[config.mk]
export PLATFORM = asap7
export DESIGN_NAME = cksum_engine
export DESIGN_NICKNAME = d
export VERILOG_FILES = /design/src/rtl/cksum_engine.sv
export SDC_FILE = /design/constraint.sdc
export NUM_CORES = 1
export LEC_CHECK = 0
export BUFFER_PORTS_ARGS = -buffer_cell BUFx2_ASAP7_75t_R
export CAP_MARGIN = 20
export CELL_PAD_IN_SITES_DETAIL_PLACEMENT = 1
export CELL_PAD_IN_SITES_GLOBAL_PLACEMENT = 1
export CORE_UTILIZATION = 49
export CORNER = BC
export CTS_CLUSTER_DIAMETER = 50
export DETAILED_ROUTE_END_ITERATION = 8
export PLACE_DENSITY_LB_ADDON = 0.1
export SLEW_MARGIN = 0
export SYNTH_ARGS = -nofsm -noshare
export SYNTH_HDL_FRONTEND = slang
export SYNTH_SLANG_ARGS = --single-unit
[constraint.sdc]
# times in ps, capacitances in fF
create_clock -name clk -period 610 [get_ports clk]
set_input_delay 61 -clock clk [delete_from_list [all_inputs] [get_ports clk]]
set_output_delay 61 -clock clk [all_outputs]
set_load 0.5 [all_outputs]
[src/rtl/cksum_engine.sv]
// cksum_engine: Internet-style 16-bit one's-complement checksum over a byte
// field held in a 32-bit, big-endian-lane SRAM. Optionally writes the result
// back as a halfword, or checks it in verify mode.
//
// Ports
//   clk, rst                 clock, asynchronous active-high reset
//   start_i                  request (sampled in IDLE only)
//   mode_i                   0 = compute, 1 = verify
//   wb_en_i                  write result back to wb_addr_i (compute mode)
//   field_start_i            first byte address of the field
//   field_len_i              field length in bytes
//   seed_i                   initial partial sum
//   wb_addr_i                halfword write-back address (must be even)
//   sram_*                   SRAM port: word-aligned address, byte selects
//   busy_o, done_o           status
//   cksum_val_o, cksum_ok_o  result, verify pass
//   err_o                    odd write-back address requested
module cksum_engine #(
  parameter int ADDR_W = 32,
  parameter int LEN_W  = 16,
  parameter int RD_LAT = 1
) (
  input  logic              clk,
  input  logic              rst,
  input  logic              start_i,
  input  logic              mode_i,
  input  logic              wb_en_i,
  input  logic [ADDR_W-1:0] field_start_i,
  input  logic [LEN_W-1:0]  field_len_i,
  input  logic [15:0]       seed_i,
  input  logic [ADDR_W-1:0] wb_addr_i,
  output logic              sram_ce_o,
  output logic              sram_we_o,
  output logic [ADDR_W-1:0] sram_addr_o,
  output logic [3:0]        sram_sel_o,
  output logic [31:0]       sram_data_o,
  input  logic [31:0]       sram_data_i,
  output logic              busy_o,
  output logic              done_o,
  output logic [15:0]       cksum_val_o,
  output logic              cksum_ok_o,
  output logic              err_o
);

  localparam int ACC_W = 16 + LEN_W;

  typedef enum logic [2:0] {IDLE, READ, DRAIN, FOLD, SEED, WRITE, DONE} state_t;
  state_t state, state_nxt;

  logic              mode_q, wb_en_q, odd_q;
  logic [ADDR_W:0]   fstart_q, fend_q;   // one extra bit so the end never wraps
  logic [15:0]       seed_q, sum16;
  logic [ADDR_W-1:0] wb_addr_q, rd_addr, last_addr;
  logic [2:0]        drain_cnt;
  logic [ACC_W-1:0]  acc;

  // Read-return tracking: bit/entry RD_LAT-1 lines up with sram_data_i.
  logic [RD_LAT-1:0]      vld_pipe;
  logic [RD_LAT-1:0][3:0] msk_pipe;

  logic [3:0]        rd_msk;
  logic [31:0]       rd_data_m;
  logic [ACC_W-1:0]  acc_add, fold_val;
  logic [16:0]       seed_sum;
  logic [15:0]       s_fin;
  logic [ADDR_W-1:0] end_m1;
  logic              do_wb, fold_done;

  assign end_m1    = field_start_i + ADDR_W'(field_len_i) - ADDR_W'(1);
  assign do_wb     = wb_en_q & ~mode_q & ~wb_addr_q[0];
  assign fold_done = (acc[ACC_W-1:16] == '0);
  assign fold_val  = ACC_W'(acc[15:0]) + ACC_W'(acc[ACC_W-1:16]);
  assign seed_sum  = {1'b0, sum16} + {1'b0, seed_q};
  assign s_fin     = seed_sum[15:0] + {15'b0, seed_sum[16]};
  assign acc_add   = ACC_W'(rd_data_m[31:16]) + ACC_W'(rd_data_m[15:0]);

  // Byte-lane masks for the word being issued; mask bit 3 is lane 0 (data[31:24]).
  // Sums are taken on absolute halfwords; an odd start is fixed by a byte swap later.
  always_comb begin
    rd_msk    = '0;
    rd_data_m = '0;
    for (int b = 0; b < 4; b++) begin
      rd_msk[3-b] = (({1'b0, rd_addr} | (ADDR_W+1)'(b)) >= fstart_q) &&
                    (({1'b0, rd_addr} | (ADDR_W+1)'(b)) <  fend_q);
      rd_data_m[31-8*b -: 8] = msk_pipe[RD_LAT-1][3-b] ? sram_data_i[31-8*b -: 8] : 8'h00;
    end
  end

  always_ff @(posedge clk or posedge rst) begin
    if (rst) state <= IDLE;
    else     state <= state_nxt;
  end

  always_comb begin
    state_nxt   = state;
    sram_ce_o   = 1'b0;
    sram_we_o   = 1'b0;
    sram_addr_o = '0;
    sram_sel_o  = 4'b0000;
    sram_data_o = '0;
    busy_o      = 1'b1;
    done_o      = 1'b0;
    case (state)
      IDLE: begin
        busy_o = 1'b0;
        if (start_i) state_nxt = (field_len_i == '0) ? FOLD : READ;
      end
      READ: begin
        sram_ce_o   = 1'b1;
        sram_addr_o = rd_addr;
        sram_sel_o  = 4'b1111;
        if (rd_addr == last_addr) state_nxt = DRAIN;
      end
      DRAIN: if (drain_cnt == 3'(RD_LAT - 1)) state_nxt = FOLD;
      FOLD:  if (fold_done) state_nxt = SEED;
      SEED:  state_nxt = do_wb ? WRITE : DONE;
      WRITE: begin
        sram_ce_o   = 1'b1;
        sram_we_o   = 1'b1;
        sram_addr_o = {wb_addr_q[ADDR_W-1:2], 2'b00};
        sram_sel_o  = wb_addr_q[1] ? 4'b0011 : 4'b1100;
        sram_data_o = {cksum_val_o, cksum_val_o};
        state_nxt   = DONE;
      end
      DONE: begin
        busy_o = 1'b0;
        done_o = 1'b1;
        if (!start_i) state_nxt = IDLE;
      end
      default: state_nxt = IDLE;
    endcase
  end

  always_ff @(posedge clk or posedge rst) begin
    if (rst) begin
      mode_q      <= 1'b0;
      wb_en_q     <= 1'b0;
      odd_q       <= 1'b0;
      fstart_q    <= '0;
      fend_q      <= '0;
      seed_q      <= '0;
      wb_addr_q   <= '0;
      rd_addr     <= '0;
      last_addr   <= '0;
      drain_cnt   <= '0;
      acc         <= '0;
      sum16       <= '0;
      vld_pipe    <= '0;
      msk_pipe    <= '0;
      cksum_val_o <= '0;
      cksum_ok_o  <= 1'b0;
      err_o       <= 1'b0;
    end else begin
      vld_pipe[0] <= (state == READ);
      msk_pipe[0] <= rd_msk;
      for (int i = 1; i < RD_LAT; i++) begin
        vld_pipe[i] <= vld_pipe[i-1];
        msk_pipe[i] <= msk_pipe[i-1];
      end
      if (vld_pipe[RD_LAT-1]) acc <= acc + acc_add;

      case (state)
        IDLE: if (start_i) begin
          mode_q    <= mode_i;
          wb_en_q   <= wb_en_i;
          odd_q     <= field_start_i[0];
          fstart_q  <= {1'b0, field_start_i};
          fend_q    <= {1'b0, field_start_i} + (ADDR_W+1)'(field_len_i);
          seed_q    <= seed_i;
          wb_addr_q <= wb_addr_i;
          rd_addr   <= {field_start_i[ADDR_W-1:2], 2'b00};
          last_addr <= {end_m1[ADDR_W-1:2], 2'b00};
          acc       <= '0;
        end
        READ: begin
          if (rd_addr != last_addr) rd_addr <= rd_addr + ADDR_W'(4);
          drain_cnt <= '0;
        end
        DRAIN: drain_cnt <= drain_cnt + 3'd1;
        FOLD: begin
          if (!fold_done)  acc   <= fold_val;
          else if (odd_q)  sum16 <= {acc[7:0], acc[15:8]};
          else             sum16 <= acc[15:0];
        end
        SEED: begin
          cksum_val_o <= ~s_fin;
          cksum_ok_o  <= mode_q && (s_fin == 16'hFFFF);
          err_o       <= wb_en_q & wb_addr_q[0];
        end
        DONE: if (!start_i) err_o <= 1'b0;
        default: ;
      endcase
    end
  end

endmodule
==> summary.md, run 1 <==
| Metric | Value |
|---|---|
| Antenna diodes | `0` |
| WL M2 | `2.82 mm` |
| Vias per cell | `7.98` |
| CTS max path bufs | `3` |
| Synth Register Bits | `252` |
| Max cap viols | `0` |
| Synth-to-Final Area Change | `8.73%` |
| Setup-failing EPs final | `0` |
| Max incr delay on CP | `73 ps` |
| Clock latency on the worst-skew pair | `68 ps` |
| Maximum fanout along the worst path | `8` |
| PwrDens | `15,100 nW/um^2` |
| Pin count of the biggest net entering global routing | `107` |
| WL final | `7.62 mm` |
| Synth cell types | `43` |
| Layout Nets | `2,785` |
| CTS tree | `done` |
| Die width | `27.1 um` |
| RSZ-0062 raised after global routing | `no` |
| Cts hold-fix bufs | `0` |
| DIE HEIGHT | `27.1 um` |
| Max_slew headroom | `5.89%` |
| 1st-iter DRT viols | `581` |
| Hold-critical path depth | `2` |
| Largest area contributor in the synthesized netlist | `DFFASRHQNx1` |
| Crit-path cells | `INVx1, NAND2x1, FAx1, NAND2x1, FAx1, MAJx2, MAJx2, AO21x1, AO32x1, AO31x2, AOI22x1, OR2x2, OR5x1, XOR2x2, AND2x2` |
| Placed Cells incl. Taps | `2,794` |
| Critical path class | `reg -> reg` |
| Die ar. | `734 um^2` |
| Via count | `22,500` |
| Clk_skew | `7.50 ps` |
| Post-Syn Instances | `2,304` |
| Peak supply drop | `0.00471 V` |
| Max Used Layer | `M5` |
| Clk root buf | `BUFx8` |
| Overflow after GRT | `0` |
| DR pass1 iterations | `4` |
| Worst path bufs/invs | `1` |
| Sink Count | `252` |
| Average wire per cell in the routed design | `2.70 um` |
| CP arrival | `511 ps` |
| Status | `completed` |
| Worst-Margin Slew | `301 ps` |
| H-tree levels | `1` |
| Min-delay worst type | `in -> reg` |
| Tmin final | `461 ps` |
| Core area | `622 um^2` |
| Share of layout cells above drive strength 1 | `39.5%` |
| Most used DFF post-synth | `DFFASRHQNx1` |
| Final number of hold-violating endpoints | `0` |
| IO Port Bufs | `220` |
| Drc violations | `0` |
| Sequential fraction of the synthesis area | `30.9%` |
| First-pass GRT wire length | `11.6 mm` |
| Final Max Slew Viols | `0` |
| Fill count | `4,307` |
| Mapped cell area | `309 um^2` |
| Final period util | `75.6%` |
| Synth top area share | `30.9%` |
| # Post-CTS Setup Buffers | `0` |
| Setup TNS | `0 ps` |
| Row count | `92` |
| Most frequent cell after synthesis | `DFFASRHQNx1` |
| Synth warnings | `1` |
| CP max-delay cell | `FAx1` |
| DP Wirelength | `5.93 mm` |
| Post-synthesis area per instance | `0.134 um^2` |
| Family with the most delay on the worst path | `adder cells` |
| Initial Util | `49.6%` |
| R2R depth | `15` |
| Static Leakage | `0.195 uW` |
| Crit end category | `flop` |
| Post-synth top cells | `DFFASRHQNx1, NAND2x1, OA21x2` |
| CP Launch Type | `flop` |
| Post-route ant nets | `0` |
| M4 wire length | `590 um` |
| FMAX | `2170 MHz` |
| Async S/R FF share, synth | `100%` |
| Worst path required time | `660 ps` |
| GRT Util Overall | `12.2%` |
| Detail Route M3 WL | `4.04 mm` |
| Post_cts resized | `0` |
| Clk pin slew, worst setup/hold paths | `17 ps` |
| CTS Buf Count | `16` |
| Placer Congestion | `0.581` |
| Top post-synthesis cells by area | `DFFASRHQNx1, XNOR2x2, OA21x2` |
| # IOs | `223` |
| Non-Filler Instances | `2,822` |
| Vias in the first global route | `21,200` |
| CP Depth | `15` |
-- stage by stage --
step	hold slack (ps)	util [%]	cell area [um^2]	total power [uW]	setup slack [ps]
2_1_floorplan	36.9	-	320	4180	69.5
3_3_place_gp	38.2	52.9	329	4520	161
3_5_place_dp	38.9	52.9	329	4570	153
4_1_cts	2.88	53.9	336	5070	150
5_1_grt	3.14	53.9	336	5230	136
6_report	6.25	53.9	336	5070	149
-- layer usage --
metal  track usage (%)  vias up
M2                28.0    13000
M1                   -     8265
M6                   0        0
M7                   0        -
M5                1.81        0
M3                27.3     1052
M4                1.84      158
-- cell type report --
class                      count  area, um^2  area share (%)
sequential                   252        95.5            28.5
multi-input combinational   1704         193            57.4
clock inverter                 3       0.248          0.0738
tap                          184        5.37            1.60
tie                          254        11.1            3.31
timing repair buffer         231        17.2            5.13
clock buffer                  25        5.92            1.76
inverter                     169        7.44            2.22
-- power by group --
| group | leakage [uW] | internal [uW] | switching [uW] |
|---|---|---|---|
| Combinational | 0.159 | 1720 | 1420 |
| Clock | 0.00592 | 269 | 230 |
| Sequential | 0.0300 | 1020 | 408 |
| Total | 0.195 | 3010 | 2060 |
-- worst paths after layout --
path	start	slack, ps	endpoint
max	msk_pipe[0]	149	acc[31]
min	wb_addr_i[25]	6	wb_addr_q[25]
max reg2reg	msk_pipe[0]	149	acc[31]
min reg2reg	err_o	39	err_o
max in group asynchronous	rst	466	fend_q[12]
min in group asynchronous	rst	11	wb_addr_q[21]
-- cells by family (layout without fill, tap and decap cells) --
| group | after synthesis | after routing | share of synthesized area [%] |
|---|---|---|---|
| and+or+nand+nor | 698 | 698 | 20.4 |
| buffers and inverters | 346 | 428 | 6.59 |
| DFF | 252 | 252 | 30.9 |
| adders and majority gates | 84 | 84 | 4.14 |
| xor gates and xnor gates | 241 | 241 | 12.5 |
| other | 2 | 254 | 0.0283 |
| AOI/OAI and AO/OA | 681 | 681 | 25.3 |
-- registers in the layout, indices dropped and copies added (netlist names), 4 cells and up --
register	cells
last_addr	30
msk_pipe	4
seed_q	16
wb_addr_q	32
sum16	16
fstart_q	32
cksum_val_o	16
fend_q	33
acc	32
rd_addr	30
-- placed cells by master (no fill, tap or decap), types with 61 or more instances in the layout --
| cell type | n |
|---|---|
| AND2x2 | 101 |
| NAND2x1 | 221 |
| OA21x2 | 199 |
| NOR2x1 | 99 |
| OR3x1 | 61 |
| OR2x2 | 71 |
| AO21x1 | 165 |
| XOR2x2 | 86 |
| OA211x2 | 70 |
| XNOR2x2 | 155 |
| BUFx2 | 226 |
| TIEHIx1 | 252 |
| INVx1 | 167 |
| DFFASRHQNx1 | 252 |
Note: power is estimated with default switching activity, not from simulation.
==> inputs of run 2 (changes only) <==
ABC_AREA = 1   (was default)
CORE_UTILIZATION = 48   (was 49)
clock period = 470 ps   (was 610 ps; I/O delays follow)
==> run 2 against run 1 <==
Critical path depth unchanged. Largest power group unchanged. Highest routed layer unchanged. Sequential power decreased by 46%. Global-route usage increased by 0.73 points. Synthesized area increased by 1.9%. Final area increased by 4.3%. Clock skew increased by 0.15 ps. Synthesized cell count increased by 12%. Utilization increased by 0.055 points. Fmax increased by 21%.
==> summary.md, run 2 <==
| Metric | Value |
|---|---|
| Status | `completed` |
| Placer Congestion | `0.610` |
| DP Wirelength | `6.47 mm` |
| Post-synth top cells | `AO21x1, INVx1, NOR2x1` |
| Overflow after GRT | `0` |
| Clock power frac | `23.1%` |
| Final number of hold-violating endpoints | `0` |
| Initial Util | `48.5%` |
| Final Max Slew Viols | `0` |
| R2R depth | `15` |
| CTS max path bufs | `3` |
| Synth warnings | `1` |
| Most Crowded Layer GR | `M2` |
| M4 wire length | `778 um` |
| Min-delay worst type | `in -> reg` |
| Post-route ant nets | `0` |
| CTS tree | `done` |
| Most used DFF post-synth | `DFFASRHQNx1` |
| Drc violations | `0` |
| Via count | `24,200` |
| CP arrival | `433 ps` |
| M3 Resource Use GR | `27.9%` |
| Average wire per cell in the routed design | `2.59 um` |
| # Post-CTS Setup Buffers | `0` |
| Most frequent cell after synthesis | `AO21x1` |
| Post-route cell area | `350 um^2` |
| Row count | `94` |
| Post-synthesis area per instance | `0.122 um^2` |
| Layout Nets | `3,139` |
| First-pass GRT wire length | `12.7 mm` |
| Final period util | `81.2%` |
| Cell-internal power | `1740 uW` |
| FMAX | `2620 MHz` |
| Sw Pwr | `1200 uW` |
| Worst-Margin Slew | `202 ps` |
| Clk_skew | `7.65 ps` |
| Fin worst setup slack | `88.5 ps` |
| Most frequent cells in the layout | `AO21x1, INVx1, NOR2x1, BUFx2` |
| Die ar. | `762 um^2` |
| HP Start | `seed_i[0]` |
| Synth top area share | `30.4%` |
| Max cap viols | `0` |
| Crit end category | `flop` |
| Core area | `648 um^2` |
| Sequential fraction of the synthesis area | `30.4%` |
| Vias in the first global route | `22,800` |
| Maximum fanout along the worst path | `8` |
| Clk root buf | `BUFx8` |
| WHS Endpoint | `seed_q[0]` |
| # IOs | `223` |
| RSZ-0062 raised after global routing | `no` |
| Setup-failing EPs final | `0` |
| Die width | `27.6 um` |
| Sink Count | `252` |
| Reg-to-Reg Start | `msk_pipe[0]` |
| DIE HEIGHT | `27.6 um` |
| Hold-critical path depth | `3` |
| Pre-CTS setup slack | `96.0 ps` |
| Setup TNS | `0 ps` |
| Switching Fraction | `40.8%` |
| Vias per cell | `7.48` |
| Mapped cell area | `315 um^2` |
| Pin count of the biggest net entering global routing | `98` |
| Post_cts resized | `0` |
| Synth cell types | `50` |
| Largest area contributor in the synthesized netlist | `DFFASRHQNx1` |
| WL final | `8.35 mm` |
| DP Area | `340 um^2` |
| Top post-synthesis cells by area | `DFFASRHQNx1, AO21x1, NOR2x1` |
| PwrDens | `8390 nW/um^2` |
| Synth-to-Final Area Change | `11.3%` |
| Clk pin slew, worst setup/hold paths | `16 ps` |
| WL M2 | `3.18 mm` |
| CP Launch Type | `flop` |
| Antenna diodes | `0` |
| M2 global-route usage | `30.9%` |
| IO Port Bufs | `220` |
| Post-Syn Instances | `2,571` |
| Share of layout cells above drive strength 1 | `26.2%` |
| Flop2flop setup slack | `88 ps` |
| Most common cell after layout, fill and taps aside | `AO21x1` |
| Max_slew headroom | `36.9%` |
| DR pass1 iterations | `4` |
| Critical path class | `reg -> reg` |
| Clock latency on the worst-skew pair | `69 ps` |
| Gate power share | `50.7%` |
| Peak supply drop | `0.00502 V` |
| Max reg flops | `33` |
| GR Util M4 | `2.31%` |
| Largest Register | `fend_q` |
| 1st-iter DRT viols | `437` |
| Detail Route M3 WL | `4.24 mm` |
| Async S/R FF share, synth | `100%` |
| H-tree levels | `1` |
| Static Leakage | `0.213 uW` |
| Tot Pwr | `2940 uW` |
| Tmin final | `382 ps` |
| GRT Util Overall | `12.9%` |
| Crit Reg-Reg Endpoint | `acc[31]` |
| Worst path required time | `522 ps` |
| CTS Buf Count | `17` |
| Seq pwr share | `26.2%` |
| Synth Register Bits | `252` |
-- run 2: changes by cell type in the layout (fill, tap and decap cells not counted), sizes merged, moves of 28 or more --
cell | previous run | this run
NOR2 | 99 | 321
AO21 | 165 | 355
INV | 172 | 354
OA21 | 199 | 66
AND3 | 59 | 163
XNOR2 | 155 | 77
OR3 | 63 | 1
OAI21 | 41 | 99
OA211 | 70 | 19
OR2 | 71 | 21
AOI21 | 37 | 84
BUF | 256 | 301
MAJ | 60 | 19
AND2 | 101 | 129
-- run 2: final cells by class --
type	count	area, um^2
clock buffers	23	5.88
multi-input cells	1832	193
fillers	4872	298
well taps	236	6.88
inverters	347	15.5
tie cells	254	11.1
repair buffers	278	21.1
clock inverters	7	0.671
flip-flops and latches	252	95.5
-- run 2: logic make-up (layout without fill, tap and decap cells) --
logic type / Yosys count / in the layout / share of synthesized area, %
AND/OR/NAND/NOR: 906 / 906 / 26.9
AO/OA/AOI/OAI: 712 / 712 / 23.4
buffers and inverters: 485 / 655 / 8.17
flip-flops: 252 / 252 / 30.4
XOR/XNOR: 171 / 171 / 8.75
adder cells (fa/ha/maj): 43 / 43 / 2.35
other: 2 / 254 / 0.0278
-- run 2: how the worst max path moves through the flow --
stage | slack, ps | end | start | cells after the start
6_report | 88 | acc[31] | msk_pipe[0] | 15
5_1_grt | 73 | acc[31] | msk_pipe[0] | 15
4_1_cts | 90 | acc[31] | msk_pipe[0] | 15
3_5_place_dp | 96 | acc[31] | msk_pipe[0] | 15
3_3_place_gp | 106 | acc[31] | msk_pipe[0] | 15
2_1_floorplan | 132 | acc[31] | msk_pipe[0] | 15
-- run 2: through the flow --
step                      util [%]  hold slack [ps]  instances
final                         54.0             3.42       3229
after floorplan                  -             36.9       2823
after global placement        52.4             39.8       3154
after global routing          54.0           0.0532       3229
after CTS                     53.9           0.0197       3226
after detailed placement      52.4             39.5       3154
-- run 2: worst max-delay path: stages (launching register included) --
cell	delay, ps
DFFASRHQNx1	40
INVx1	27
NAND2x1	23
FAx1	49
NAND2x1	27
FAx1	24
NAND2x1	19
AOI21x1	11
AO21x1	25
AOI21x1	18
NOR2x1	12
NOR2x1	15
INVx1	15
NAND2x1	29
NOR3x1	16
NOR2x1	10
-- run 2: repair_timing --
item,CTS,global route
hold buffers,42,2
endpoints found under the setup margin,0,0
endpoints found under the hold margin,59,2
-- run 2: metal layers --
layer | part of all wire (%) | vias to the layer above
M1 | - | 8897
M2 | 38 | 13800
M3 | 51 | 1299
M4 | 9.3 | 146
M5 | 1.9 | 0
M6 | 0 | 0
M7 | 0 | -
-- run 2: power by group through the flow --
| stage | logic (uW) | registers [uW] | clock network [uW] |
|---|---|---|---|
| final | 1490 | 768 | 680 |
| after global routing | 1550 | 774 | 709 |
| after CTS | 1480 | 770 | 686 |
| after detailed placement | 1470 | 784 | 0 |
| after global placement | 1450 | 782 | 0 |
| after floorplan | 1340 | 739 | 0 |
